<file path="src/rtl/w_ptr_status.sv">
`default_nettype none
// ============================================================================
// Module      : w_ptr_status
// Description : Write-domain status stage of an asynchronous FIFO. Gray-codes
//               the next write pointer for the read domain, synchronizes the
//               read gray pointer into w_clk, and produces registered full,
//               almost-full, fill level and a sticky overflow flag.
// Revision    : 1.0 - initial release
// ============================================================================
module w_ptr_status #(
  parameter int ADDR_WIDTH  = 3,
  parameter int SYNC_STAGES = 2,
  parameter int AF_THRESH   = 6
) (
  input  logic                  w_clk,
  input  logic                  w_rst,
  input  logic                  w_en,
  input  logic [ADDR_WIDTH:0]   w_addr,
  input  logic [ADDR_WIDTH:0]   r_gptr_async,
  input  logic                  w_ovf_clr,
  output logic [ADDR_WIDTH:0]   w_gptr,
  output logic                  w_full,
  output logic                  w_almost_full,
  output logic [ADDR_WIDTH:0]   w_level,
  output logic                  w_ovf
);

  localparam logic [ADDR_WIDTH:0] c_af_thresh = (ADDR_WIDTH+1)'(AF_THRESH);

  // Gray-to-binary: each binary bit is the XOR of all gray bits at or above it.
  function automatic logic [ADDR_WIDTH:0] f_gray2bin(input logic [ADDR_WIDTH:0] g);
    logic [ADDR_WIDTH:0] b;
    b[ADDR_WIDTH] = g[ADDR_WIDTH];
    for (int i = ADDR_WIDTH - 1; i >= 0; i--) begin
      b[i] = b[i+1] ^ g[i];
    end
    return b;
  endfunction

  logic [ADDR_WIDTH:0] r_sync [SYNC_STAGES];
  logic [ADDR_WIDTH:0] r_gptr;
  logic                r_full;
  logic                r_almost_full;
  logic [ADDR_WIDTH:0] r_level;
  logic                r_ovf;

  logic                w_inc;
  logic [ADDR_WIDTH:0] w_addr_nxt;
  logic [ADDR_WIDTH:0] w_gnxt;
  logic [ADDR_WIDTH:0] w_rq;
  logic [ADDR_WIDTH:0] w_rbin;
  logic [ADDR_WIDTH:0] w_diff;
  logic                w_full_nxt;

  // The counter advances at this same edge only when not already full, so
  // the pointer computed here is exactly what the counter will hold next.
  assign w_inc      = w_en & ~r_full;
  assign w_addr_nxt = w_addr + {{ADDR_WIDTH{1'b0}}, w_inc};
  assign w_gnxt     = w_addr_nxt ^ (w_addr_nxt >> 1);

  assign w_rq       = r_sync[SYNC_STAGES-1];
  assign w_rbin     = f_gray2bin(w_rq);
  assign w_diff     = w_addr_nxt - w_rbin;

  // Full when the write pointer is one lap ahead: top two gray bits inverted.
  assign w_full_nxt = (w_gnxt == {~w_rq[ADDR_WIDTH:ADDR_WIDTH-1], w_rq[ADDR_WIDTH-2:0]});

  // Plain flop chain bringing the read gray pointer into the write domain.
  always_ff @(posedge w_clk) begin
    if (w_rst) begin
      for (int i = 0; i < SYNC_STAGES; i++) begin
        r_sync[i] <= '0;
      end
    end else begin
      r_sync[0] <= r_gptr_async;
      for (int i = 1; i < SYNC_STAGES; i++) begin
        r_sync[i] <= r_sync[i-1];
      end
    end
  end

  // Registered gray pointer and status flags derived from the next pointer.
  always_ff @(posedge w_clk) begin
    if (w_rst) begin
      r_gptr        <= '0;
      r_full        <= 1'b0;
      r_almost_full <= 1'b0;
      r_level       <= '0;
    end else begin
      r_gptr        <= w_gnxt;
      r_full        <= w_full_nxt;
      r_almost_full <= (w_diff >= c_af_thresh);
      r_level       <= w_diff;
    end
  end

  // Sticky overflow; a new overflow outranks a clear in the same cycle.
  always_ff @(posedge w_clk) begin
    if (w_rst) begin
      r_ovf <= 1'b0;
    end else if (w_en & r_full) begin
      r_ovf <= 1'b1;
    end else if (w_ovf_clr) begin
      r_ovf <= 1'b0;
    end
  end

  assign w_gptr        = r_gptr;
  assign w_full        = r_full;
  assign w_almost_full = r_almost_full;
  assign w_level       = r_level;
  assign w_ovf         = r_ovf;

endmodule
`default_nettype wire
</file>
<file path="config.mk">
export PLATFORM = ihp-sg13g2
export DESIGN_NAME = w_ptr_status
export DESIGN_NICKNAME = d
export VERILOG_FILES = /design/src/rtl/w_ptr_status.sv
export SDC_FILE = /design/constraint.sdc
export NUM_CORES = 1
export LEC_CHECK = 0
export BUFFER_PORTS_ARGS = -buffer_cell sg13g2_buf_2
export CELL_PAD_IN_SITES_DETAIL_PLACEMENT = 0
export CELL_PAD_IN_SITES_GLOBAL_PLACEMENT = 1
export CORE_MARGIN = 25
export CORE_UTILIZATION = 39
export DETAILED_ROUTE_END_ITERATION = 7
export HOLD_SLACK_MARGIN = 0.06
export PLACE_DENSITY = 0.75
export SYNTH_ARGS = -nofsm -noshare
export SYNTH_HDL_FRONTEND = slang
export SYNTH_SLANG_ARGS = --single-unit
</file>
<file path="constraint.sdc">
create_clock -name w_clk -period 1.35 [get_ports w_clk]
set_input_delay 0.27 -clock w_clk [delete_from_list [all_inputs] [get_ports w_clk]]
set_output_delay 0.27 -clock w_clk [all_outputs]
set_load 0.02 [all_outputs]
</file>
# After elaboration in Yosys (flattened, before gate mapping)
# Memory sizes are Yosys's and may differ from the RTL's.
# Index checks and enable logic that the tools add are counted.
[totals]
mem_bits_rw = 8
regBits = 11
inputBits = 12
output_inout_bits = 11
memories = 1
[mem_list]
columns = ["memory", "words", "width", "rd", "rd_ports_with_merged_regs", "write_ports", "line", "rtl"]
rows = [
  ["r_sync", 2, 4, 2, 0, 2, "40", "logic [ADDR_WIDTH:0] r_sync [SYNC_STAGES];"],
]
[classes]
n_mux = 7
n_addsub = 2
order_cmp = 1
bitwise_logic = 10
eq_ne = 1
n_reduce_logical = 1
[ops]
columns = ["op", "n"]
rows = [
  ["$mux 4", 2],
  ["$mux 1", 5],
  ["$add 4x1->4", 1],
  ["$eq 4x4->1", 1],
  ["$ge 4x3->1 const B", 1],
  ["$sub 4x4->4", 1],
  ["$xor 4x3->4", 1],
  ["$xor 1x1->1", 3],
  ["$and 1x1->1", 2],
  ["$not 2->2", 1],
  ["$or 1x1->1", 2],
  ["$reduce_bool 2->1", 1],
  ["$not 1->1", 1],
]

# Depth between registers and ports, before layout
# Gate-level depths: netlist of the first run.
[depth]
ltp_word = 5
depth_mapped = 7

# Worst setup path before layout of the first run
# OpenSTA, ideal clock, no wires.
[synth_path]
path_type = "register to register"
from = "register r_full, in the netlist w_full"
to = "register r_almost_full, in the netlist w_almost_full"
setup_slack_ns = 0.045
arrival_time_ns = 1.180
synth_period_minus_slack_ns = 1.305
path_stages_with_launch = 8
cell_sequence = "dfrbpq_1 -> nand3b_1 -> nor2_2 -> xor2_1 -> a22oi_1 -> a221oi_1 -> xnor2_1 -> o21ai_1"
[synth_between]
elab_chain_len = 5
[synth_lines]
columns = ["item", "line", "rtl"]
rows = [
  ["start, declared", "42", "logic r_full;"],
  ["start signal, assigned", "91", "r_full <= w_full_nxt;"],
  ["$not 1->1", "57", "assign w_inc = w_en & ~r_full;"],
  ["$and 1x1->1", "57", ""],
  ["$add 4x1->4", "58", "assign w_addr_nxt = w_addr + {{ADDR_WIDTH{1'b0}}, w_inc};"],
  ["$sub 4x4->4", "63", "assign w_diff = w_addr_nxt - w_rbin;"],
  ["$ge 4x3->1", "92", "r_almost_full <= (w_diff >= c_af_thresh);"],
  ["end signal, assigned", "92", ""],
  ["end, declared", "43", "logic r_almost_full;"],
]
# Every way passes these cells.
# A chain may end at the register's enable or synchronous reset.

# Final worst setup path of the first run
[layout_path]
from = "register r_full, in the netlist w_full"
to = "register r_full, in the netlist w_full"
[layout_between]
elab_chain_len = 5
[layout_lines]
columns = ["item", "line", "rtl"]
rows = [
  ["$not 1->1", "57", ""],
  ["$and 1x1->1", "57", ""],
  ["$add 4x1->4", "58", ""],
  ["$xor 4x3->4", "59", "assign w_gnxt = w_addr_nxt ^ (w_addr_nxt >> 1);"],
  ["$eq 4x4->1", "66", "assign w_full_nxt = (w_gnxt == {~w_rq[ADDR_WIDTH:ADDR_WIDTH-1], w_rq[ADDR_WIDTH-2:0]});"],
]
# Every way passes these cells.

==> flow_summary.json, run 1 <==
{
  "grt_remaining_overflow": 0,
  "grt_max_degree": 9,
  "period_share": 0.930,
  "drive_above_1_share": 0.190,
  "drtAntennaViolNets": 0,
  "nWellTaps": 0,
  "tns_ps": 0,
  "internal_power_w": 0.000984,
  "p_comb_frac": 0.168,
  "slowest_delay_ps": 210,
  "p_clk_frac": 0.159,
  "root_buffer": "buf_2",
  "status": "complete, no violations",
  "cts_made_buffers": 5,
  "gp_congestion": 0.496,
  "cts_buffer_depth": 2,
  "slowest_stage": "dfrbpq_2",
  "layout_common_cells": "buf_2 (29), nor2_1 (19), tiehi (19)",
  "die_area_um2": 14300,
  "finalHoldViolations": 0,
  "grt_usage": 0.0335,
  "critPathKind": "flop to flop",
  "worstMarginPinSlew_ps": 226,
  "first_pass_iters": 5,
  "relSlewSlack": 0.910,
  "period_needed_ps": 1260,
  "vias": 805,
  "total_power_w": 0.00122,
  "cp.required_ps": 1420,
  "switchingPower_w": 0.000234,
  "syn-instance-count": 112,
  "cp_top_family": "simple AND/OR/NAND/NOR gates",
  "antenna_cells": 0,
  "cp-start-kind": "flop",
  "grt_pass1_wl_mm": 5.07,
  "placementRows": 18,
  "clk_latency_ps": 190,
  "power_density_nw_per_um2": 508,
  "synth_seq_area_share": 0.491,
  "ir_drop_uv": 3470,
  "crit_fanout": 5,
  "crit_chain": "nand3b_1 -> nor2_2 -> buf_2 -> xor2_1 -> mux2_1 -> nor2_1 -> a21oi_1 -> nor3_1",
  "fmax_mhz": 796,
  "die_x_um": 120,
  "finalSetupViolCount": 0,
  "synth_area_per_cell_um2": 16.9,
  "via_per_inst": 4.63,
  "ys_ff_latch": 19,
  "cts.sinks": 19,
  "ios": 23,
  "start_util": 0.403,
  "cts-htree-levels": 2,
  "drtIter0Drc": 50,
  "ff_latch_area_um2": 934,
  "worstSetupEndpointType": "flop",
  "finalNetCount": 187,
  "drc": 0,
  "path_clk_slew_ps": 60,
  "p_sw_frac": 0.192,
  "die_y_um": 120,
  "drv_fanout": 0,
  "wl_per_cell_um": 18.3,
  "hp-class": "input port to flop",
  "hold_ws_ps": 224,
  "multiInputGateArea_um2": 909,
  "arrival_ps": 1320,
  "dp_hpwl_mm": 2.57,
  "areaGrowthSynthToFinish_pct": 26.5,
  "fill_cells": 293,
  "antenna_found_initial": 0,
  "syn_area_um2": 1890,
  "mostFrequentLayoutCell": "buf_2",
  "cts_tree": "built",
  "postLayoutCoreUtil": 0.510,
  "wirelength_mm": 3.18,
  "core_region_area_um2": 4700,
  "p_seq_frac": 0.673,
  "finalMaxSlewViolations": 0,
  "rsz0062_at_grt": "true",
  "power_leakage_nw": 151,
  "grt_pass1_vias": 825,
  "yosysUniqueCellTypes": 24,
  "skew_ps": 6.86,
  "yosysWarnings": 1,
  "drv_cap": 0,
  "port_buffers": 22,
  "crit_buf_inv": 1
}
## layer usage
metal	GRT usage	routed length, µm	vias up
Metal1	-	-	483
Metal3	0.0486	1270	8
Metal5	0	21	-
Metal4	0	33	2
Metal2	0.0902	1850	312
## final cells by class
cell class,instances,area share
clock inverters,1,0.00227
multi-input cells,85,0.379
tie cells,19,0.0575
flip-flops and latches,19,0.390
clock buffers,5,0.0189
inverters,3,0.00681
repair buffers,42,0.145
## sequential cells by signal, summed over array words and instances (netlist names)
name / cells
r_sync: 8
w_level: 4
w_almost_full: 1
w_ovf: 1
w_gptr: 4
w_full: 1
## synth_stat cells
cell / n / share of area
tiehi: 1 / 0.0038
and2_1: 2 / 0.0096
a221oi_1: 2 / 0.015
nand3b_1: 1 / 0.0067
xnor2_1: 13 / 0.10
buf_1: 3 / 0.011
o21ai_1: 5 / 0.024
mux4_1: 1 / 0.020
buf_2: 1 / 0.0048
nand2_1: 5 / 0.019
nor2_1: 19 / 0.073
nor2_2: 1 / 0.0057
a22oi_1: 3 / 0.017
nor2b_1: 9 / 0.043
inv_1: 3 / 0.0086
or2_1: 2 / 0.0096
xor2_1: 7 / 0.054
nand3_1: 2 / 0.0096
mux2_1: 2 / 0.019
dfrbpq_1: 19 / 0.49
nand2b_1: 5 / 0.024
a21oi_1: 3 / 0.014
nor2b_2: 1 / 0.0067
nor3_1: 2 / 0.0096
## worst paths after layout
path / from / end / slack [ps] / cells past startpoint
max reg2reg: w_full$_SDFF_PP0_ / w_full$_SDFF_PP0_ / 90 / 8
max: w_full$_SDFF_PP0_ / w_full$_SDFF_PP0_ / 90 / 8
min: r_gptr_async[1] / r_sync[0][1]$_SDFF_PP0_ / 220 / 2
min reg2reg: r_sync[0][2]$_SDFF_PP0_ / r_sync[0][6]$_SDFF_PP0_ / 260 / 1
## power by group through the flow
| stage | registers, W | logic [W] | clock network [W] |
|---|---|---|---|
| after CTS | 0.000820 | 0.000206 | 0.000209 |
| after global routing | 0.000821 | 0.000229 | 0.000237 |
| after detailed placement | 0.000832 | 0.000205 | 0 |
| after global placement | 0.000832 | 0.000202 | 0 |
| final | 0.000820 | 0.000205 | 0.000194 |
| after floorplan | 0.000851 | 0.000115 | 0 |
## worst reg2reg max path: stages, from the launching register on
cell and delay [ps]:
dfrbpq_2 210, nand3b_1 160, nor2_2 100, buf_2 110
xor2_1 150, mux2_1 190, nor2_1 60, a21oi_1 40
nor3_1 110
## kinds of logic after synthesis
| logic type | Yosys count | synth area share |
|---|---|---|
| buffers and inverters | 7 | 0.0249 |
| muxes | 3 | 0.0393 |
| DFF | 19 | 0.491 |
| other | 1 | 0.00383 |
| and+or+nand+nor | 49 | 0.216 |
| xor gates and xnor gates | 20 | 0.153 |
| AOI/OAI and AO/OA | 13 | 0.0708 |
## stage by stage
step,std cells,instance area [µm²],setup WS [ps]
2_1_floorplan,130,2020,44.8
3_3_place_gp,164,2310,-1.98
3_5_place_dp,164,2310,-62.9
4_1_cts,170,2360,40.1
5_1_grt,174,2400,-43.1
6_report,174,2400,94.3
## timing repair
| action | in CTS | in global routing |
|---|---|---|
| gates resized for setup | 0 | 2 |
| hold buffers | 0 | 0 |
| hold endpoints to repair | 0 | 0 |
| setup buffers | 0 | 4 |
| endpoints found under the setup margin | 0 | 4 |
No activity file was read; power rests on OpenSTA's default activity.
==> run 2, diff against run 1 <==
- CORE_UTILIZATION: 39 -> 40
- CTS_BUF_LIST: unset -> sg13g2_buf_4 sg13g2_buf_8
- PLACE_DENSITY: 0.75 -> 0.77
==> run 2 against run 1 <==
Critical path depth shrank 1. Final cell count down 1.7%. Global-route usage down 0.065 points. Sequential power is 0.5% higher. Clock skew down 1.9 ps. First-iteration DRC count rose by 22%. Core utilization is 4.1 points higher.
==> flow_summary.json, run 2 (synthesis results as in run 1) <==
{
  "status": "complete, no violations",
  "first_pass_iters": 4,
  "hp-class": "input port to flop",
  "skew_ps": 4.98,
  "slowest_delay_ps": 210,
  "rr_startpoint": "w_full$_SDFF_PP0_",
  "cts-htree-levels": 2,
  "cts_made_buffers": 5,
  "crit_fanout": 5,
  "drc": 0,
  "cp_top_family": "compound AO/OA/AOI/OAI gates",
  "ios": 23,
  "finalMaxSlewViolations": 0,
  "die_x_um": 119,
  "gp_congestion": 0.504,
  "wirelength_mm": 3.15,
  "cts.sinks": 19,
  "period_share": 0.968,
  "fmax_mhz": 765,
  "r2r_setup_slack_ps": 40,
  "largest_reg_flops": 8,
  "wl_per_cell_um": 18.4,
  "fill_cells": 268,
  "hold_depth": 2,
  "drtAntennaViolNets": 0,
  "core_region_area_um2": 4380,
  "critPathKind": "flop to flop",
  "grt_pass1_wl_mm": 4.93,
  "grt_pass1_vias": 787,
  "placementRows": 17,
  "grt_max_degree": 9,
  "cts_tree": "built",
  "cp-start-kind": "flop",
  "vias": 795,
  "drv_fanout": 0,
  "mostFrequentLayoutCell": "buf_2",
  "antenna_cells": 0,
  "die_area_um2": 14100,
  "crit_chain": "nand3b_1 -> nor2_2 -> xor2_1 -> a22oi_1 -> a221oi_1 -> xnor2_1 -> o21ai_1",
  "power_leakage_nw": 130,
  "areaGrowthSynthToFinish_pct": 27.4,
  "cts.hold.buffers_added": 0,
  "layout_common_cells": "buf_2 (22), nor2_1 (19), tiehi (19)",
  "postLayoutCoreUtil": 0.551,
  "root_buffer": "buf_4",
  "crit_buf_inv": 0,
  "die_y_um": 119,
  "reg2reg_depth": 7,
  "regMostFlops": "r_sync",
  "wl_metal3_mm": 1.24,
  "finalSetupViolCount": 0,
  "grt_usage": 0.0328,
  "worstMarginPinSlew_ps": 212,
  "finalHoldViolations": 0,
  "nWellTaps": 0,
  "period_needed_ps": 1310,
  "relSlewSlack": 0.915,
  "drive_above_1_share": 0.181,
  "slowest_stage": "dfrbpq_2",
  "fin_cells": 171,
  "cp.required_ps": 1420,
  "arrival_ps": 1380,
  "ir_drop_uv": 3700,
  "placed_cells": 163,
  "holdPathEnd": "r_sync[0][1]$_SDFF_PP0_",
  "clk_latency_ps": 190,
  "port_buffers": 22,
  "finalNetCount": 184,
  "tns_ps": 0,
  "antenna_found_initial": 0,
  "drt-metal2-wl_mm": 1.88,
  "worstReg2RegEnd": "w_almost_full$_SDFF_PP0_",
  "path_clk_slew_ps": 40,
  "rsz0062_at_grt": "true",
  "drv_cap": 0,
  "grt_remaining_overflow": 0,
  "via_per_inst": 4.65,
  "wl_metal4_um": 32,
  "worstSetupEndpointType": "flop",
  "hp-start": "r_gptr_async[1]",
  "start_util": 0.432,
  "cts_buffer_depth": 2,
  "dp_hpwl_mm": 2.57,
  "drtIter0Drc": 61,
  "power_density_nw_per_um2": 534
}
-- run 2: cell types whose count changed in the layout (fill, tap and decap cells not counted), sizes merged --
cell / before / now
buf: 47 / 44
-- run 2: repair_timing --
action / 4_1_cts / 5_1_grt
gates resized for setup: 0 / 1
endpoints found under the setup margin: 0 / 4
setup buffers: 0 / 2
-- run 2: layout make-up --
type | count | area, µm² | area share
Clock buffer | 5 | 72.6 | 0.0301
Clock inverter | 1 | 5.44 | 0.00226
Inverter | 3 | 16.3 | 0.00677
Multi-Input combinational cell | 85 | 909 | 0.377
Sequential cell | 19 | 933 | 0.386
Tie cell | 19 | 138 | 0.0571
Timing Repair Buffer | 39 | 339 | 0.141
-- run 2: metal layers --
| layer | part of all wire | GRT usage |
|---|---|---|
| Metal2 | 0.60 | 0.0901 |
| Metal3 | 0.39 | 0.0464 |
| Metal4 | 0.010 | 0 |
| Metal5 | 0 | 0 |
-- run 2: worst max path at each step --
stage	start	endpoint	slack, ps	cells past startpoint
6_report	w_full$_SDFF_PP0_	w_almost_full$_SDFF_PP0_	40	7
5_1_grt	w_full$_SDFF_PP0_	w_almost_full$_SDFF_PP0_	-50	7
4_1_cts	w_full$_SDFF_PP0_	w_almost_full$_SDFF_PP0_	8	7
3_5_place_dp	w_en	w_almost_full$_SDFF_PP0_	-50	8
3_3_place_gp	w_en	w_almost_full$_SDFF_PP0_	10	8
2_1_floorplan	w_full$_SDFF_PP0_	w_almost_full$_SDFF_PP0_	40	7
-- run 2: report_power, final --
part           total, W  switching [W]  internal [W]
Sequential     0.000824     0.00000902      0.000815
Clock          0.000258       0.000120      0.000138
Combinational  0.000206       0.000109     0.0000972
-- run 2: metrics by stage --
stage	hold slack (ps)	worst slack (ps)	total power, W	cell area, µm²
floorplan	246	44.8	0.000966	2020
global placement	248	10.8	0.00103	2320
global route	209	-45.0	0.00135	2410
CTS	218	7.86	0.00130	2400
finish	227	42.6	0.00129	2410
detailed placement	252	-46.5	0.00104	2320
-- run 2: worst reg2reg max path: stages, from the launching register on --
cell	delay (ps)
dfrbpq_2	210
nand3b_1	160
nor2_2	130
xor2_1	180
a22oi_1	90
a221oi_1	200
xnor2_1	150
o21ai_1	70
==> run 3, diff against run 2 <==
- CELL_PAD_IN_SITES_DETAIL_PLACEMENT: 0 -> unset
- CELL_PAD_IN_SITES_GLOBAL_PLACEMENT: 1 -> unset
- CORE_UTILIZATION: 40 -> 44
- PLACE_DENSITY: 0.77 -> 0.68
==> run 3 against run 2 <==
Sequential power hardly changed. Clock skew down 0.81 ps. Cell area shrank 0.45%. Core utilization increased by 6.2 points. Combinational power hardly changed. Flip-flop and latch count did not move.
==> flow_summary.json, run 3 (synthesis results as in run 1) <==
{
  "drc": 0,
  "reg2reg_depth": 6,
  "nWellTaps": 0,
  "cts_made_buffers": 5,
  "drtIter0Drc": 48,
  "fmax_mhz": 801,
  "dp_hpwl_mm": 2.63,
  "drtAntennaViolNets": 0,
  "rsz0062_at_grt": "false",
  "drv_cap": 0,
  "ios": 23,
  "grt_max_degree": 9,
  "regMostFlops": "r_sync",
  "core_region_area_um2": 3920,
  "hold_ws_ps": 233,
  "postLayoutCoreUtil": 0.613,
  "grt_usage": 0.0358,
  "antenna_cells": 0,
  "drv_fanout": 0,
  "antenna_found_initial": 0,
  "largest_reg_flops": 8,
  "cts-htree-levels": 2,
  "fin_cells": 171,
  "critPathKind": "flop to flop",
  "via_per_inst": 4.81,
  "placed_cells": 163,
  "cts.sinks": 19,
  "period_share": 0.924,
  "skew_ps": 4.17,
  "clk_latency_ps": 180,
  "power_leakage_nw": 105,
  "cts_buffer_depth": 2,
  "arrival_ps": 1300,
  "drive_above_1_share": 0.193,
  "grt_pass1_vias": 853,
  "die_x_um": 116,
  "root_buffer": "buf_4",
  "finalSetupViolCount": 0,
  "finalNetCount": 184,
  "gp_congestion": 0.465,
  "mostFrequentLayoutCell": "buf_2",
  "worstSetupEndpointType": "flop",
  "finalHoldViolations": 0,
  "final.setup.worst_slack_ps": 102,
  "path_clk_slew_ps": 40,
  "grt_pass1_wl_mm": 5.35,
  "slowest_stage": "dfrbpq_2",
  "worstMarginPinSlew_ps": 217,
  "status": "complete, no violations",
  "wirelength_mm": 3.19,
  "grt_remaining_overflow": 0,
  "first_pass_iters": 4,
  "hold_depth": 2,
  "areaGrowthSynthToFinish_pct": 26.8,
  "relSlewSlack": 0.913,
  "vias": 822,
  "fill_cells": 216,
  "slowest_delay_ps": 200,
  "fin_area_um2": 2400,
  "cp-start-kind": "flop",
  "crit_fanout": 5,
  "power_density_nw_per_um2": 536,
  "die_area_um2": 13400,
  "ir_drop_uv": 2880,
  "port_buffers": 22,
  "dpl-instance-area_um2": 2310,
  "crit_path_frequent_cell": "xnor2_1",
  "finalMaxSlewViolations": 0,
  "placementRows": 16,
  "wl_per_cell_um": 18.6,
  "die_y_um": 116,
  "hp-class": "input port to flop",
  "start_util": 0.483,
  "cts_tree": "built",
  "crit_chain": "xnor2_1 -> and2_1 -> mux4_1 -> a221oi_1 -> xnor2_1 -> nor2b_1",
  "cp.required_ps": 1400,
  "period_needed_ps": 1250,
  "place_ws_ps": -34.0,
  "layout_common_cells": "buf_2 (24), nor2_1 (19), tiehi (19)"
}
## run 3: cell types whose count changed in the layout (fill, tap and decap cells not counted)
cell / previous run / this run
buf_1: 16 / 15
dfrbpq_1: 18 / 17
buf_8: 1 / 0
dfrbpq_2: 1 / 2
buf_2: 22 / 24
## run 3: cell type report
cell class / instances / area, µm² / share of cell area
inverter: 3 / 16.3 / 0.00680
tie: 19 / 138 / 0.0574
clock buffer: 5 / 72.6 / 0.0302
clock inverter: 1 / 5.44 / 0.00227
timing repair buffer: 39 / 327 / 0.136
multi-input combinational: 85 / 909 / 0.378
sequential: 19 / 934 / 0.389
## run 3: per-stage QoR
step                      TNS (ps)  power [W]
after floorplan                  0   0.000966
after global placement           0    0.00103
after detailed placement     -61.6    0.00104
after CTS                        0    0.00130
after global routing             0    0.00135
final                            0    0.00129
## run 3: power by group
part / internal (W) / switching (W)
Combinational: 0.0000968 / 0.000108
Sequential: 0.000815 / 0.00000955
Clock: 0.000138 / 0.000121
## run 3: final timing paths
path                                         startpoint                      end  slack, ps
worst max-delay path            r_sync[0][6]$_SDFF_PP0_    w_level[2]$_SDFF_PP0_        100
worst min register to register  r_sync[0][3]$_SDFF_PP0_  r_sync[0][7]$_SDFF_PP0_        260
worst max register to register  r_sync[0][6]$_SDFF_PP0_    w_level[2]$_SDFF_PP0_        100
worst min-delay path                    r_gptr_async[3]  r_sync[0][3]$_SDFF_PP0_        230
## run 3: metal layers
layer	vias to the layer above	wire length [µm]	track usage
Metal1	479	-	-
Metal5	-	0	0
Metal2	331	1920	0.0993
Metal3	12	1200	0.0498
Metal4	0	66	0
## run 3: repair_timing
action                                  4_1_cts  5_1_grt
hold buffers                                  0        0
gates resized for setup                       0        2
setup buffers                                 0        2
endpoints found under the setup margin        0        4
hold endpoints to repair                      0        0
## run 3: critical path, delay by kind of cell (launching register included)
family / cells / cell delay (ps)
mux: 1 / 190
simple gates: 2 / 240
compound gates: 1 / 180
flops: 1 / 200
xor+xnor: 2 / 300
